**src/rtl/ahb_rr_arbiter_if.sv**
```systemverilog
// Arbiter-side bundle of the shared AHB port: requests, muxed owner control and handover.
// master: request/control side (masters plus slave Hready); slave: the arbiter itself.
interface ahb_rr_arbiter_if #(
   parameter int NUM_MST = 2,
   parameter int MST_W   = 1
);
   logic [NUM_MST-1:0] Hbusreq;
   logic [NUM_MST-1:0] Hlock;
   logic [1:0]         Htrans;
   logic [2:0]         Hburst;
   logic               Hready;
   logic [NUM_MST-1:0] Hgrant;
   logic [MST_W-1:0]   Hmaster;
   logic [MST_W-1:0]   Hmaster_d;
   logic               Hmastlock;

   modport master (
      output Hbusreq, Hlock, Htrans, Hburst, Hready,
      input  Hgrant, Hmaster, Hmaster_d, Hmastlock
   );

   modport slave (
      input  Hbusreq, Hlock, Htrans, Hburst, Hready,
      output Hgrant, Hmaster, Hmaster_d, Hmastlock
   );
endinterface

```
**src/rtl/ahb_rr_arbiter.sv**
```systemverilog
// Round-robin AHB arbiter: registered one-hot Hgrant, owner pipeline Hmaster/Hmaster_d.
// Ports: Hclk, Hresetn (async, low), bus (slave modport: Hbusreq/Hlock/Htrans/Hburst/Hready in).
module ahb_rr_arbiter #(
   parameter int NUM_MST     = 2,
   parameter int DEFAULT_MST = 0,
   parameter int MST_W       = 1
) (
   input logic             Hclk,
   input logic             Hresetn,
   ahb_rr_arbiter_if.slave bus
);

   localparam logic [1:0] TR_IDLE   = 2'd0;
   localparam logic [1:0] TR_BUSY   = 2'd1;
   localparam logic [1:0] TR_NONSEQ = 2'd2;
   localparam logic [1:0] TR_SEQ    = 2'd3;

   localparam logic [MST_W-1:0]   DEF    = MST_W'(DEFAULT_MST);
   localparam logic [NUM_MST-1:0] DEF_OH = NUM_MST'(1) << DEFAULT_MST;
   localparam logic [MST_W:0]     NUM_W  = (MST_W+1)'(NUM_MST);

   logic [NUM_MST-1:0] grant_q;
   logic [NUM_MST-1:0] grant_nxt;
   logic [MST_W-1:0]   mst_q;
   logic [MST_W-1:0]   mst_d_q;
   logic [MST_W-1:0]   rr_q;
   logic [MST_W-1:0]   gidx;
   logic [MST_W-1:0]   winner;
   logic [MST_W:0]     cand;
   logic               found;
   logic               lock_q;
   logic               freeze;
   logic [3:0]         cnt_q;
   logic [3:0]         cnt_nxt;

   always_comb begin
      gidx = '0;
      for (int i = 0; i < NUM_MST; i++) begin
         if (grant_q[i]) gidx = MST_W'(i);
      end
   end

   // Remaining fixed-burst beats after this edge's transfer.
   always_comb begin
      cnt_nxt = cnt_q;
      case (bus.Htrans)
         TR_NONSEQ: begin
            case (bus.Hburst[2:1])
               2'd1:    cnt_nxt = 4'd3;
               2'd2:    cnt_nxt = 4'd7;
               2'd3:    cnt_nxt = 4'd15;
               default: cnt_nxt = 4'd0;
            endcase
         end
         TR_SEQ:  cnt_nxt = (cnt_q == 4'd0) ? 4'd0 : cnt_q - 4'd1;
         TR_BUSY: cnt_nxt = cnt_q;
         TR_IDLE: cnt_nxt = 4'd0;
         default: cnt_nxt = 4'd0;
      endcase
   end

   // Post-edge count is used, so a burst starting on this edge freezes it.
   assign freeze = (cnt_nxt >= 4'd2) || bus.Hlock[gidx];

   // Search upward from the slot after the last winner, wrapping.
   always_comb begin
      winner = DEF;
      found  = 1'b0;
      cand   = '0;
      for (int i = 1; i <= NUM_MST; i++) begin
         cand = (MST_W+1)'(rr_q) + (MST_W+1)'(i);
         if (cand >= NUM_W) cand = cand - NUM_W;
         if (!found && bus.Hbusreq[cand[MST_W-1:0]]) begin
            found  = 1'b1;
            winner = cand[MST_W-1:0];
         end
      end
      grant_nxt         = '0;
      grant_nxt[winner] = 1'b1;
   end

   always_ff @(posedge Hclk or negedge Hresetn) begin
      if (!Hresetn) begin
         grant_q <= DEF_OH;
         mst_q   <= DEF;
         mst_d_q <= DEF;
         lock_q  <= 1'b0;
         cnt_q   <= 4'd0;
         rr_q    <= DEF;
      end else if (bus.Hready) begin
         mst_q   <= gidx;
         mst_d_q <= mst_q;
         lock_q  <= bus.Hlock[gidx];
         cnt_q   <= cnt_nxt;
         if (!freeze) begin
            grant_q <= grant_nxt;
            // Parking leaves the pointer where the last real winner left it.
            if (found) rr_q <= winner;
         end
      end
   end

   assign bus.Hgrant    = grant_q;
   assign bus.Hmaster   = mst_q;
   assign bus.Hmaster_d = mst_d_q;
   assign bus.Hmastlock = lock_q;

endmodule

```
**src/flat_wrapper.sv**
```systemverilog
// flat-port wrapper written by rule: the top's interface ports become plain ports
module ahb_rr_arbiter_flat 
#(
   parameter int NUM_MST     = 2,
   parameter int DEFAULT_MST = 0,
   parameter int MST_W       = 1
)
  (Hclk, Hresetn, bus_Hbusreq, bus_Hlock, bus_Htrans, bus_Hburst, bus_Hready, bus_Hgrant, bus_Hmaster, bus_Hmaster_d, bus_Hmastlock);
  ahb_rr_arbiter_if #(.NUM_MST(NUM_MST), .MST_W(MST_W)) bus_i ();
  input logic Hclk;
  input logic Hresetn;
  input wire logic [$bits(bus_i.Hbusreq)-1:0] bus_Hbusreq;
  input wire logic [$bits(bus_i.Hlock)-1:0] bus_Hlock;
  input wire logic [$bits(bus_i.Htrans)-1:0] bus_Htrans;
  input wire logic [$bits(bus_i.Hburst)-1:0] bus_Hburst;
  input wire logic [$bits(bus_i.Hready)-1:0] bus_Hready;
  output wire logic [$bits(bus_i.Hgrant)-1:0] bus_Hgrant;
  output wire logic [$bits(bus_i.Hmaster)-1:0] bus_Hmaster;
  output wire logic [$bits(bus_i.Hmaster_d)-1:0] bus_Hmaster_d;
  output wire logic [$bits(bus_i.Hmastlock)-1:0] bus_Hmastlock;
  assign bus_i.Hbusreq = bus_Hbusreq;
  assign bus_i.Hlock = bus_Hlock;
  assign bus_i.Htrans = bus_Htrans;
  assign bus_i.Hburst = bus_Hburst;
  assign bus_i.Hready = bus_Hready;
  assign bus_Hgrant = bus_i.Hgrant;
  assign bus_Hmaster = bus_i.Hmaster;
  assign bus_Hmaster_d = bus_i.Hmaster_d;
  assign bus_Hmastlock = bus_i.Hmastlock;
  ahb_rr_arbiter #(.NUM_MST(NUM_MST), .DEFAULT_MST(DEFAULT_MST), .MST_W(MST_W)) u_core (.Hclk(Hclk), .Hresetn(Hresetn), .bus(bus_i));
endmodule
```
**config.mk**
```make
export PLATFORM = ihp-sg13g2
export DESIGN_NAME = ahb_rr_arbiter_flat
export DESIGN_NICKNAME = d
export VERILOG_FILES = /design/src/rtl/ahb_rr_arbiter_if.sv /design/src/rtl/ahb_rr_arbiter.sv /design/src/flat_wrapper.sv
export SDC_FILE = /design/constraint.sdc
export NUM_CORES = 1
export LEC_CHECK = 0
export BUFFER_PORTS_ARGS = -buffer_cell sg13g2_buf_1
export CORE_AREA = 18 18 81 84
export CTS_CLUSTER_SIZE = 4
export DETAILED_ROUTE_END_ITERATION = 16
export DIE_AREA = 0 0 99 102
export GPL_TIMING_DRIVEN = 0
export PLACE_DENSITY_LB_ADDON = 0.05
export SLEW_MARGIN = 0
export SYNTH_ARGS = -nofsm -noshare
export SYNTH_HDL_FRONTEND = slang
export SYNTH_SLANG_ARGS = --single-unit
```
**constraint.sdc**
```tcl
create_clock -name Hclk -period 1.38 [get_ports Hclk]
set_input_delay 0.069 -clock Hclk [delete_from_list [all_inputs] [get_ports Hclk]]
set_output_delay 0.069 -clock Hclk [all_outputs]
set_load 0.05 [all_outputs]
```
Word level (Yosys, flattened, before mapping)
Cells that the tools add are included.
- output and inout port bits: 5
- word-level logic and storage cells: 52
- bits in registers: 10
- input port bits: 12
- muxes and demuxes: 18
- equality and inequality tests: 6
- reduce and logical (&&, ||, !) cells: 8
- magnitude comparators: 8
- bitwise gates (word level): 1
- add/sub/neg operators: 5
- operators by type and width (operator ; count):
    case mux 4 bit (4 select lines) ; 1
    two-way mux 1 bit ; 14
    case mux 4 bit (3 select lines) ; 1
    equality test 2 bit, second input constant ; 4
    less-than comparator 1 x 2 -> 1 bit, second input constant ; 4
    equality test 2 x 1 -> 1 bit, second input constant ; 2
    greater-or-equal comparator 2 bit, second input constant ; 2
    greater-or-equal comparator 4 x 2 -> 1 bit, second input constant ; 1
    zero test 4 bit ; 1
    two-way mux 4 bit ; 1
    subtractor 4 x 1 -> 4 bit, second input constant ; 1
    AND reduction 3 bit ; 1
    adder 1 x 1 -> 2 bit, second input constant ; 1
    adder 1 x 2 -> 2 bit, second input constant ; 1
    logical AND 1 bit ; 2
    zero test 2 bit ; 1
    AND reduction 2 bit ; 1
    subtractor 1 bit, second input constant ; 2
    demux 1 bit (select 1 bit) ; 1
    greater-or-equal comparator 1 bit, second input constant ; 1
    zero test 1 bit ; 1
    logical OR 1 bit ; 1
    NOT 1 bit ; 1

Depth between registers and ports, before layout
Gate-level depths: netlist of run 1.
- depth after elaboration: 13
- depth in mapped cells: 4
- mapped depth without buffers: 4

Worst setup path before layout of run 1
OpenSTA, ideal clock, no wires.
- kind: reg-to-reg
- start: register u_core.cnt_q[2]
- end: register u_core.grant_q[1] (netlist: u_core.bus.Hgrant[1])
- clock period less this slack: 844 ps
- path buffers: 0
- arrival time: 727 ps
- slack: 536 ps
- stages on the path, launching flop included: 5
- library setup time: 117 ps
- required time: 1263 ps
- cell sequence: dfrbpq_1 > or2_1 > a221oi_1 > and4_1 > a21o_1
- cells in the longest elaborated chain, start to end: 7
- elaborated cells between the ends (all ways): 8
- classes of those cells: add/sub: 1; order compare: 1; mux: 2; bitwise: 1; reduce/logical: 3
- RTL lines (item ; line ; text):
    start: declaration ; ahb_rr_arbiter.sv:33 ; logic [3:0] cnt_q;
    start signal: assignment ; ahb_rr_arbiter.sv:94 ; cnt_q <= cnt_nxt;
    subtractor 4 x 1 -> 4 bit / zero test 4 bit (equally long branches) ; ahb_rr_arbiter.sv:55 ; TR_SEQ: cnt_nxt = (cnt_q == 4'd0) ? 4'd0 : cnt_q - 4'd1;
    two-way mux 4 bit ; ahb_rr_arbiter.sv:55 ;
    case mux 4 bit (4 select lines) (*) ; ahb_rr_arbiter.sv:46 ; case (bus.Htrans)
    greater-or-equal comparator 4 x 2 -> 1 bit (*) ; ahb_rr_arbiter.sv:63 ; assign freeze = (cnt_nxt >= 4'd2) || bus.Hlock[gidx];
    logical OR 1 bit (*) ; ahb_rr_arbiter.sv:63 ;
    NOT 1 bit (no source line) (*) ; -- ;
    AND reduction 2 bit (no source line) (*) ; -- ;
    end signal: assignment ; ahb_rr_arbiter.sv:96 ; grant_q <= grant_nxt;
    end: declaration ; ahb_rr_arbiter.sv:22 ; logic [NUM_MST-1:0] grant_q;
Every way passes the cells marked *; elsewhere a longest branch is shown, timed or not.
A chain may end at the register's enable or synchronous reset.

Worst setup path in the final report of run 1
Ends and elaborated chain as after synthesis.

==> out/metrics.yaml, run 1 <==
place_congestion: 0.454
drc: 0
cts.path.max_buffers: 2
setup_viol: 0
worstPathRequired_ns: 1.43
skew_ns: 0.00199
placed_cell_area_mm2: 0.00112
synth_common_cells: "dfrbpq_1 (10), inv_1 (6), a22oi_1 (5)"
first_pass_iters: 4
fin_area_mm2: 0.00114
crit_family: "simple AND/OR/NAND/NOR gates"
finalHoldViolations: 0
ys_warn_count: 1
synth.most_common_cell: "dfrbpq_1"
synthTopCellsByArea: "dfrbpq_1 (49%), mux2_1 (7.3%), a22oi_1 (5.4%), a21o_1 (5.1%), inv_1 (3.3%)"
vias_per_cell: 6.13
status: "finished, final reports clean"
drt_iter0_drc: 13
grt_max_degree: 9
place_hpwl_mm: 1.51
path_buf_inv: 0
syn_area_um2: 1000
relSlewSlack_pct: 90.0
syn_to_final_growth_pct: 14.3
ir_drop_mv: 3.51
clock-root-buffer: "buf_2"
avgSynthCellArea_um2: 17.2
hold_class: "primary input to asynchronous set/reset pin"
synth_top_area_share_pct: 49.0
postRouteAntennaNets: 0
die_y_um: 102
start_kind: "register"
cts_tree: "built"
initial_core_util_pct: 24.9
finalSetupTns_ns: 0
taps: 0
drv_cap: 0
clock-sinks: 10
antenna_found_initial: 0
instances_no_fill: 77
cts_made_buffers: 3
num_vias: 472
drt_wl_total_mm: 1.90
die_x_um: 99
path_class: "register to register"
grt_usage_pct: 2.88
cts_resized: 0
grt_setup_unrepaired: "false"
power.leakage_nw: 181
synth_cell_types: 23
post-cts-setup-buffers: 0
postCtsHoldBufs: 0
regArea_um2: 490
critPathSlowestCell: "dfrbpq_1"
path_cells: "or2_1 -> a221oi_1 -> and4_1 -> a21o_1"
period_share_pct: 70.6
ys.flop_type: "dfrbpq_1"
drive_gt1_share_pct: 9.09
grt_overflow: 0
yosys.area.top_type: "dfrbpq_1"
drv_slew: 0
grt_pass1_vias: 500
n_fill_cell: 281
slowest_delay_ns: 0.24
fin_hold_ws_ns: 0.108
finalCriticalPeriod_ns: 0.975
ioPinCount: 17
fmax_mhz: 1030
tightest_slew_ns: 0.251
multi_input_area_um2: 470
antenna_cells: 0
clock_latency_ns: 0.16
grt_pass1_wl_mm: 3.06
fin_nets: 91
path_max_fanout: 7
clk_pin_slew_ns: 0.06
rows: 17
drv_fanout: 0
syn_nets: 70
core_region_area_mm2: 0.00401
h-tree-depth: 1
synth_cells: 58
numPortBuffers: 15
seq_area_frac_synth_pct: 49.0
routedWlPerCell_um: 24.7
p_per_area_mw_per_mm2: 827
cp.arrival_ns: 1.03
ys_ff_latch: 10
cp-end-kind: "register"
fp.dieArea_mm2: 0.0101
dp_cells: 74
## logic make-up (layout without fill, tap and decap cells)
family | after synthesis | in the layout | synth area share [%]
buf+inv | 7 | 26 | 3.99
flops | 10 | 10 | 49.0
mux | 5 | 5 | 9.26
compound gates | 16 | 16 | 17.4
simple gates | 20 | 20 | 20.3
## flip-flops by register name, indices dropped and copies added (netlist names)
| name | cells |
|---|---|
| u_core.bus.Hmaster | 1 |
| u_core.bus.Hmastlock | 1 |
| u_core.cnt_q | 4 |
| u_core.bus.Hgrant | 2 |
| u_core.bus.Hmaster_d | 1 |
| u_core.rr_q | 1 |
## report_power, final
part / internal, mW / switching, mW
Sequential: 0.515 / 0.0429
Clock: 0.0435 / 0.0653
Combinational: 0.104 / 0.173
## area by class of cell
type | count | share of cell area (%)
Clock buffer | 3 | 2.38
Buffer | 1 | 0.635
Timing Repair Buffer | 16 | 10.2
Sequential cell | 10 | 42.9
Inverter | 6 | 2.86
Multi-Input combinational cell | 41 | 41.1
## path summary, 6_finish.rpt
path                                                  startpoint                          endpoint  slack, ns  cells after the start
worst max-delay path                 u_core.cnt_q[2]$_DFFE_PN0P_  u_core.bus.Hgrant[1]$_DFFE_PN0P_       0.41                      4
worst min-delay path                                     Hresetn           u_core.rr_q$_DFFE_PN0P_       0.11                      1
worst max register to register       u_core.cnt_q[2]$_DFFE_PN0P_  u_core.bus.Hgrant[1]$_DFFE_PN0P_       0.41                      4
worst min register to register  u_core.bus.Hmastlock$_DFFE_PN0P_  u_core.bus.Hmastlock$_DFFE_PN0P_       0.30                      2
max in group asynchronous                                Hresetn  u_core.bus.Hmastlock$_DFFE_PN0P_       0.95                      2
min in group Hclk                                  bus_Hburst[1]       u_core.cnt_q[3]$_DFFE_PN0P_       0.13                      3
## layout by cell type, fill, tap and decap left out, types with 3 or more instances in the layout
cell type and count:
a21o_1 4, a21oi_1 3, a22oi_1 5, buf_1 17, buf_2 3, dfrbpq_1 10
inv_1 6, mux2_1 4, nor3_1 3, o21ai_1 3
## metrics by stage
stage                     total power [mW]  worst slack [ns]  util, %
after floorplan                      0.774             0.536        -
after global placement               0.850             0.428     27.6
after detailed placement             0.849             0.430     27.8
final                                0.945             0.405     28.5
after CTS                            0.955             0.402     28.5
after global routing                 0.994             0.321     28.5
## metal layers
metal / up-vias / track usage, % / wire [um]
Metal1: 255 / - / -
Metal2: 210 / 6.63 / 899
Metal3: 7 / 5.02 / 976
Metal4: 0 / 0 / 24
Metal5: - / 0 / 0
No activity file was read; power rests on OpenSTA's default activity.
==> run 2: changes to the inputs <==
--- a/config.mk
+++ b/config.mk
@@ -5,6 +5,7 @@
 export SDC_FILE = /design/constraint.sdc
 export NUM_CORES = 1
 export LEC_CHECK = 0
+export ABC_AREA = 1
 export BUFFER_PORTS_ARGS = -buffer_cell sg13g2_buf_1
 export CORE_AREA = 18 18 81 84
 export CTS_CLUSTER_SIZE = 4
==> constraint.sdc (replaced) <==
create_clock -name Hclk -period 1 [get_ports Hclk]
set_input_delay 0.05 -clock Hclk [delete_from_list [all_inputs] [get_ports Hclk]]
set_output_delay 0.05 -clock Hclk [all_outputs]
set_load 0.05 [all_outputs]
==> run 2 against run 1 <==
The flow now finishes with violations (negative setup slack). Flip-flop and latch count unchanged. First-iteration DRC count is 7.7% higher. Register-to-register slack worse by 0.41 ns. Largest cell class unchanged. Non-clock buffer count increased by 10.
==> out/metrics.yaml, run 2 <==
synth_cell_types: 18
finalHoldViolations: 0
postRouteAntennaNets: 0
antenna_cells: 0
syn_to_final_growth_pct: 22.1
num_vias: 535
final_cell_mix: "buf_1 (25), nand2_1 (13), inv_1 (12), dfrbpq_1 (8), o21ai_1 (6)"
holdPathStages: 2
die_x_um: 99
place_congestion: 0.463
placed_cell_area_mm2: 0.00116
fin_nets: 117
ioPinCount: 17
yosys.area.top_type: "dfrbpq_1"
vias_per_cell: 5.19
syn_nets: 87
largest_register_ffs: 4
clock_latency_ns: 0.16
grt_pass1_wl_mm: 3.39
drv_slew: 0
core_region_area_mm2: 0.00401
grt_setup_unrepaired: "true"
relSlewSlack_pct: 90.3
cp.arrival_ns: 1.06
synth-simple-area-share_pct: 29.6
wl_metal2_um: 997
setup_viol: 3
layout_commonest_cell: "buf_1"
drive_gt1_share_pct: 17.5
cp-end-kind: "register"
worst_slack_ns: -0.00787
p_int_mw: 0.881
postCtsHoldBufs: 0
avgSynthCellArea_um2: 13.9
grt_overflow: 0
ys.flop_type: "dfrbpq_1"
synth_cells: 75
worstPathRequired_ns: 1.05
synth_comb_area_leader: "simple AND/OR/NAND/NOR gates"
grt_usage_pct: 3.19
reg2reg_from: "u_core.cnt_q[1]$_DFFE_PN0P_"
ys_warn_count: 1
numPortBuffers: 14
routedWlPerCell_um: 20.3
clk_pin_slew_ns: 0.06
rr_endpoint: "u_core.bus.Hgrant[0]$_DFFE_PN1P_"
status: "finished with violations"
tightest_slew_ns: 0.244
synth_mux_area_share_pct: 0
dp_cells: 91
ys_ff_latch: 10
p_clk_share_pct: 11.4
synthXorXnorAreaFrac_pct: 1.39
synthTopCellsByArea: "dfrbpq_1 (47%), nand2_1 (11%), inv_1 (6.8%), o21ai_1 (5.2%), a21oi_1 (4.4%)"
h-tree-depth: 1
switching_share_pct: 30.8
path_class: "register to register"
drc: 0
instances_no_fill: 103
seq_area_frac_synth_pct: 47.0
fin_area_mm2: 0.00127
path_max_fanout: 4
p_sw_mw: 0.393
synth_common_cells: "nand2_1 (16), inv_1 (13), dfrbpq_1 (10)"
clock-root-buffer: "buf_2"
clock-sinks: 10
place_hpwl_mm: 1.65
fp.dieArea_mm2: 0.0101
drt_wl_total_mm: 2.09
die_y_um: 102
fmax_mhz: 992
antenna_found_initial: 0
violations: "negative setup slack"
syn_area_mm2: 0.00104
route.metal4.wl_um: 10
cts_made_buffers: 3
first_pass_iters: 4
critPathSlowestCell: "dfrbpq_2"
slowest_delay_ns: 0.20
grt_pass1_vias: 586
path_cells: "nor2_2 -> buf_1 -> xnor2_1 -> nor2_2 -> nor3_2 -> nand3_1 -> buf_2 -> nand2_1"
finalCriticalPeriod_ns: 1.01
p_per_area_mw_per_mm2: 1000
reg2regPathDepth: 8
initial_core_util_pct: 26.0
start_kind: "register"
hold_class: "primary input to register"
wl_metal3_mm: 1.08
period_share_pct: 101
combPwrFrac_pct: 30.9
rows: 17
taps: 0
holdPathEnd: "u_core.bus.Hmaster$_DFFE_PN0P_"
hold_start: "bus_Hready"
r2r_slack_ns: -0.008
drv_fanout: 0
skew_ns: 0.00133
power.leakage_nw: 173
drt_iter0_drc: 14
cts.path.max_buffers: 2
ir_drop_mv: 9.58
fin_hold_ws_ns: 0.0352
regMostFlops: "u_core.cnt_q"
synth_top_area_share_pct: 47.0
place_ws_ns: -0.0549
synth_compound_area_share_pct: 12.2
synth.most_common_cell: "nand2_1"
drv_cap: 0
critical_path.most_common_cell: "nor2_2"
grt_max_degree: 9
power_frac_seq_pct: 57.8
cts_tree: "built"
run 2: cell count changes after synthesis, moves of 3 or more:
cell,before,now
nand2_1,1,16
inv_1,6,13
a22oi_1,5,0
mux2_1,4,0
nand3_1,1,5
nor2_1,2,6
a21o_1,4,1
o21ai_1,3,6
run 2: power by group through the flow:
stage | registers [mW] | clock network, mW | logic, mW
finish | 0.736 | 0.145 | 0.393
global route | 0.747 | 0.165 | 0.442
CTS | 0.737 | 0.151 | 0.384
detailed placement | 0.748 | 0 | 0.361
global placement | 0.744 | 0 | 0.361
floorplan | 0.799 | 0 | 0.211
run 2: worst max path at each step:
stage | start | slack [ns] | cells after the start | to
6_report | u_core.cnt_q[1]$_DFFE_PN0P_ | -0.008 | 8 | u_core.bus.Hgrant[0]$_DFFE_PN1P_
2_1_floorplan | u_core.cnt_q[0]$_DFFE_PN0P_ | 0.15 | 7 | u_core.bus.Hgrant[0]$_DFFE_PN1P_
5_1_grt | u_core.cnt_q[0]$_DFFE_PN0P_ | -0.11 | 8 | u_core.bus.Hgrant[1]$_DFFE_PN0P_
4_1_cts | u_core.cnt_q[0]$_DFFE_PN0P_ | -0.03 | 7 | u_core.rr_q$_DFFE_PN0P_
3_5_place_dp | bus_Hready | -0.05 | 8 | u_core.rr_q$_DFFE_PN0P_
3_3_place_gp | u_core.cnt_q[0]$_DFFE_PN0P_ | -0.05 | 7 | u_core.bus.Hgrant[0]$_DFFE_PN1P_
run 2: per-stage QoR:
step | utilization, % | total power, mW | TNS [ns]
5_1_grt | 31.7 | 1.35 | -0.414
3_3_place_gp | 28.5 | 1.10 | -0.134
4_1_cts | 30.6 | 1.27 | -0.0915
2_1_floorplan | - | 1.01 | 0
3_5_place_dp | 28.9 | 1.11 | -0.154
6_report | 31.7 | 1.27 | -0.0148
run 2: layout make-up:
cell class,count,area [um^2]
fillers,288,2740
flip-flops and latches,10,494
multi-input cells,50,464
repair buffers,25,183
inverters,13,72.6
plain buffers,2,30.8
clock buffers,3,27.2
run 2: critical path: cells and delay by family, from the launching register on:
| kind | cells | cell delay (ns) |
|---|---|---|
| buffers and inverters | 2 | 0.20 |
| DFF | 1 | 0.20 |
| and+or+nand+nor | 5 | 0.40 |
| xor gates and xnor gates | 1 | 0.09 |
run 2: cells by family after synthesis:
| logic type | after synthesis |
|---|---|
| XOR/XNOR | 1 |
| buffers and inverters | 15 |
| AO/OA/AOI/OAI | 13 |
| AND/OR/NAND/NOR | 36 |
| flip-flops | 10 |
run 2: what timing repair did:
item                                    in CTS  in global routing
setup buffers                                5                  4
resized for setup                            3                  4
pin swaps                                    7                  7
endpoints found under the setup margin       3                  3
cloned                                       0                  0
run 2: per-layer routing:
layer   GRT usage (%)  share of wire (%)  vias up
Metal4              0               0.48        0
Metal3           5.80                 52        4
Metal5              0                  0        -
Metal1              -                  -      301
Metal2           7.05                 48      230
